$ cat src/rtl/bcd_stopwatch_ctrl.sv
// Three-digit BCD stopwatch sequencer: tick prescaler, run/pause/clear FSM and
// a count register advanced through one bcd_inc instance per prescaler tick.

module bcd_inc (
    input  logic [11:0] bcd_in,
    output logic [11:0] bcd_out,
    output logic        carry_out
);
    always_comb begin
        bcd_out   = bcd_in;
        carry_out = 1'b0;
        if (bcd_in[3:0] != 4'd9) begin
            bcd_out[3:0] = bcd_in[3:0] + 4'd1;
        end else begin
            bcd_out[3:0] = 4'd0;
            if (bcd_in[7:4] != 4'd9) begin
                bcd_out[7:4] = bcd_in[7:4] + 4'd1;
            end else begin
                bcd_out[7:4] = 4'd0;
                if (bcd_in[11:8] != 4'd9) begin
                    bcd_out[11:8] = bcd_in[11:8] + 4'd1;
                end else begin
                    bcd_out[11:8] = 4'd0;
                    carry_out     = 1'b1;
                end
            end
        end
    end
endmodule

module bcd_stopwatch_ctrl #(
    parameter int unsigned TICK_DIV = 10_000_000,
    parameter bit          WRAP     = 1'b1
) (
    input  logic        clk,
    input  logic        rst,
    input  logic        start_stop,
    input  logic        clear,
    output logic [11:0] bcd,
    output logic        running,
    output logic        tick,
    output logic        wrap,
    output logic        done
);
    localparam int unsigned PW = (TICK_DIV > 1) ? $clog2(TICK_DIV) : 1;
    localparam logic [PW-1:0] PRE_LAST = PW'(TICK_DIV - 1);

    localparam logic [1:0] S_IDLE  = 2'd0;
    localparam logic [1:0] S_RUN   = 2'd1;
    localparam logic [1:0] S_PAUSE = 2'd2;
    localparam logic [1:0] S_DONE  = 2'd3;

    logic [1:0]    state_q, state_nx;
    logic [PW-1:0] pre_q, pre_nx;
    logic [11:0]   bcd_nx, inc_out;
    logic          inc_carry, tick_nx, wrap_nx;

    bcd_inc u_inc (
        .bcd_in   (bcd),
        .bcd_out  (inc_out),
        .carry_out(inc_carry)
    );

    always_comb begin
        state_nx = state_q;
        pre_nx   = pre_q;
        bcd_nx   = bcd;
        tick_nx  = 1'b0;
        wrap_nx  = 1'b0;
        if (clear) begin
            state_nx = S_IDLE;
            pre_nx   = '0;
            bcd_nx   = '0;
        end else begin
            case (state_q)
                S_IDLE: begin
                    pre_nx = '0;
                    if (start_stop) state_nx = S_RUN;
                end
                S_RUN: begin
                    if (pre_q == PRE_LAST) begin
                        pre_nx = '0;
                        // Saturating mode: the step out of 999 is swallowed and lands in DONE.
                        if (inc_carry && !WRAP) begin
                            state_nx = S_DONE;
                        end else begin
                            bcd_nx  = inc_out;
                            tick_nx = 1'b1;
                            wrap_nx = inc_carry;
                            if (start_stop) state_nx = S_PAUSE;
                        end
                    end else begin
                        pre_nx = pre_q + PW'(1);
                        if (start_stop) state_nx = S_PAUSE;
                    end
                end
                S_PAUSE: begin
                    if (start_stop) state_nx = S_RUN;
                end
                default: begin
                    pre_nx = '0;
                end
            endcase
        end
    end

    always_ff @(posedge clk) begin
        if (rst) begin
            state_q <= S_IDLE;
            pre_q   <= '0;
            bcd     <= '0;
            running <= 1'b0;
            tick    <= 1'b0;
            wrap    <= 1'b0;
            done    <= 1'b0;
        end else begin
            state_q <= state_nx;
            pre_q   <= pre_nx;
            bcd     <= bcd_nx;
            running <= (state_nx == S_RUN);
            tick    <= tick_nx;
            wrap    <= wrap_nx;
            done    <= (state_nx == S_DONE);
        end
    end
endmodule
$ cat config.mk
export PLATFORM = asap7
export DESIGN_NAME = bcd_stopwatch_ctrl
export DESIGN_NICKNAME = d
export VERILOG_FILES = /design/src/rtl/bcd_stopwatch_ctrl.sv
export SDC_FILE = /design/constraint.sdc
export NUM_CORES = 1
export LEC_CHECK = 0
export BUFFER_PORTS_ARGS = -buffer_cell BUFx3_ASAP7_75t_R
export CAP_MARGIN = 20
export CORE_MARGIN = 1.5
export CORE_UTILIZATION = 51
export CORNER = BC
export DETAILED_ROUTE_END_ITERATION = 7
export PLACE_DENSITY = 0.73
export SETUP_SLACK_MARGIN = 20.0
export SLEW_MARGIN = 20
export SYNTH_ARGS = -nofsm -noshare
export SYNTH_HDL_FRONTEND = slang
export SYNTH_SLANG_ARGS = --single-unit
$ cat constraint.sdc
# times in ps, capacitances in fF
create_clock -name clk -period 250 [get_ports clk]
set_clock_uncertainty 10 [all_clocks]
set_input_delay 12.5 -clock clk [delete_from_list [all_inputs] [get_ports clk]]
set_output_delay 12.5 -clock clk [all_outputs]
set_load 10 [all_outputs]
==> reports/qor.yml <==
run_status:
  status: "finished clean"
power:
  p_leak_uw: 0.02541
  power_density_nw_per_um2: 10280
  ir_drop_mv: 2.344
placement:
  dp_cells: 357
  postPlaceCellArea_um2: 38.39
  place_congestion: 0.5213
  io_buffers: 19
  place_hpwl_um: 473.4
drt:
  routed_wl_um: 658
  vias: 2617
  avgViaCountPerCell: 7.016
  wire_per_inst_um: 1.764
  ant_nets: 0
  drc_errors: 0
  firstDrtPassIters: 3
  drt_iter0_drc: 58
synthesis:
  ys_ff_latch: 42
  yosysWarnings: 1
  synth_area_um2: 34.76
  synth_seq_area_share_pct: 35.23
  synth_cell_type_count: 31
  synth_nets: 281
  syn_area_per_cell_um2: 0.1255
  synth_top_area_share_pct: 35.23
  syn_inst: 277
  synth_top_cell_by_area: "DFFHQNx1"
  synth_area_leaders: "DFFHQNx1 (35%), OR3x1 (5.0%), OA21x2 (4.4%), AND3x1 (4.3%), INVx1 (4.2%)"
finish:
  post-route-util_pct: 59.65
  nFillCells: 355
  instances_no_fill: 373
  area_growth_pct: 14.09
  antenna_cells: 0
  stdcell_area_um2: 39.66
  nets: 316
  drive_gt1_share_pct: 32.59
die:
  row_count: 30
  ios: 20
  dieWidth_um: 11.26
  start_util_pct: 52.28
  die_area_um2: 126.7
  fp.dieH_um: 11.26
  coreArea_um2: 66.48
timing:
  fmax_ghz: 4.428
  hold_viol_final: 0
  rsz0062_at_grt: "false"
  fin_crit_sh_pct: 90.33
  finalSetupViolations: 0
  period_needed_ps: 225.8
  hold_ws_ps: 2.347
  worst_pin_slew_ps: 101.3
  slew_headroom_pct: 68.36
  fin_tns_setup_ps: 0
  maxSlewViolCount: 0
setup_path:
  path_cells: "OR5x1 -> OR4x2 -> OR2x2 -> OR5x1 -> AOI21x1"
  crit_path_start_kind: "flop"
  arrival_ps: 247
  cp_max_fo: 7
  required_ps: 271
  cp_common_cell: "OR5x1"
  max_stage_delay_ps: 49
  crit_path_top_delay_cell: "DFFHQNx1"
  endpoint_kind: "flop"
  worstSetupPathType: "reg2reg"
grt:
  grt_usage_pct: 6.557
  overflow: 0
  grt_max_degree: 22
  grt_pass1_wl_um: 1096
  grt_pass1_vias: 2422
clocking:
  htree_levels: 2
  root_buffer: "BUFx2"
  numCtsBuffers: 5
  clk_pin_slew_worst_paths_ps: 28
  clock_path_buffers: 2
  cts_num_sinks: 42
  cts_tree: "built"
  clock_latency_ps: 41
worst_hold_path:
  hold_class: "in2reg"
flow_run:
  maxCapViolations: 0
[logic make-up after synthesis]
kind of cell           after synthesis  share of synthesized area [%]
buffers and inverters               49                          8.012
flip-flops                          42                          35.23
AO/OA/AOI/OAI                       64                          21.35
AND/OR/NAND/NOR                    116                          32.59
XOR/XNOR                             6                          2.810
[Yosys cell counts, drive strengths merged]
cell,count
AND2,11
AND3,18
AND4,11
AND5,9
AO21,12
AOI21,12
AOI211,2
AOI22,1
BUF,16
DFFHQN,42
INV,33
NAND2,10
NAND3,2
NOR2,11
NOR3,3
OA21,15
OA211,4
OA31,2
OA33,4
OAI21,10
OAI22,2
OR2,4
OR3,20
OR4,8
OR5,9
XNOR2,4
XOR2,2
[worst max-delay path, delay by kind of cell (launching register included)]
kind               cells  cell delay, ps
and+or+nand+nor        4             147
AOI/OAI and AO/OA      1               9
DFF                    1              49
[flip-flops by register name (all words and copies together), names as in the netlist]
signal   cells
state_q      2
done         1
running      1
wrap         1
bcd         12
pre_q       24
tick         1
[power by group]
part           internal (uW)  switching [uW]  total [uW]
clock                   39.6            83.6         123
combinational           11.3            19.7        31.0
sequential               253           0.963         254
[through the flow]
stage	setup slack [ps]	power [uW]
3_5_place_dp	19.91	292.1
4_1_cts	20.90	408.6
6_report	24.18	407.8
2_1_floorplan	22.16	286.0
5_1_grt	20.18	416.4
3_3_place_gp	21.39	292.1
[worst paths after layout]
kind	slack, ps	cells after the start	startpoint	endpoint
worst min register to register	30	1	pre_q[20]	pre_q[20]
worst max register to register	24	5	pre_q[3]	pre_q[21]
worst max-delay path	24	5	pre_q[3]	pre_q[21]
worst min-delay path	2	4	start_stop	state_q[0]
[layer usage]
metal	vias up	track usage [%]	part of all wire [%]	wire length [um]
M7	-	0	0	0
M6	0	0	0	0
M5	0	1.394	2.1	14
M4	22	1.927	6.7	44
M3	126	13.25	49	322
M2	1398	15.14	42	277
M1	1071	-	-	-
[cell type report]
type / count / area, um^2 / area share, %
clock buffers: 7 / 0.5103 / 1.287
clock inverters: 1 / 0.07290 / 0.1838
inverters: 33 / 1.458 / 3.676
multi-input cells: 186 / 19.81 / 49.96
flip-flops and latches: 42 / 12.25 / 30.88
well taps: 60 / 1.750 / 4.412
repair buffers: 44 / 3.805 / 9.596
[cells in the final DEF, fill, tap and decap left out, drive strengths merged]
cell and n:
AND2 11, AND3 18, AND4 11, AND5 9, AO21 12, AOI21 12, AOI211 2, AOI22 1
BUF 51, DFFHQN 42, INV 34, NAND2 10, NAND3 2, NOR2 11, NOR3 3, OA21 15
OA211 4, OA31 2, OA33 4, OAI21 10, OAI22 2, OR2 4, OR3 20, OR4 8
OR5 9, XNOR2 4, XOR2 2
[repair_timing]
action,CTS,global route
setup buffers,0,1
endpoints found under the hold margin,7,0
hold buffers,7,0
endpoints found under the setup margin,0,11
resized for setup,0,3
Note: power is estimated with default switching activity, not from simulation.
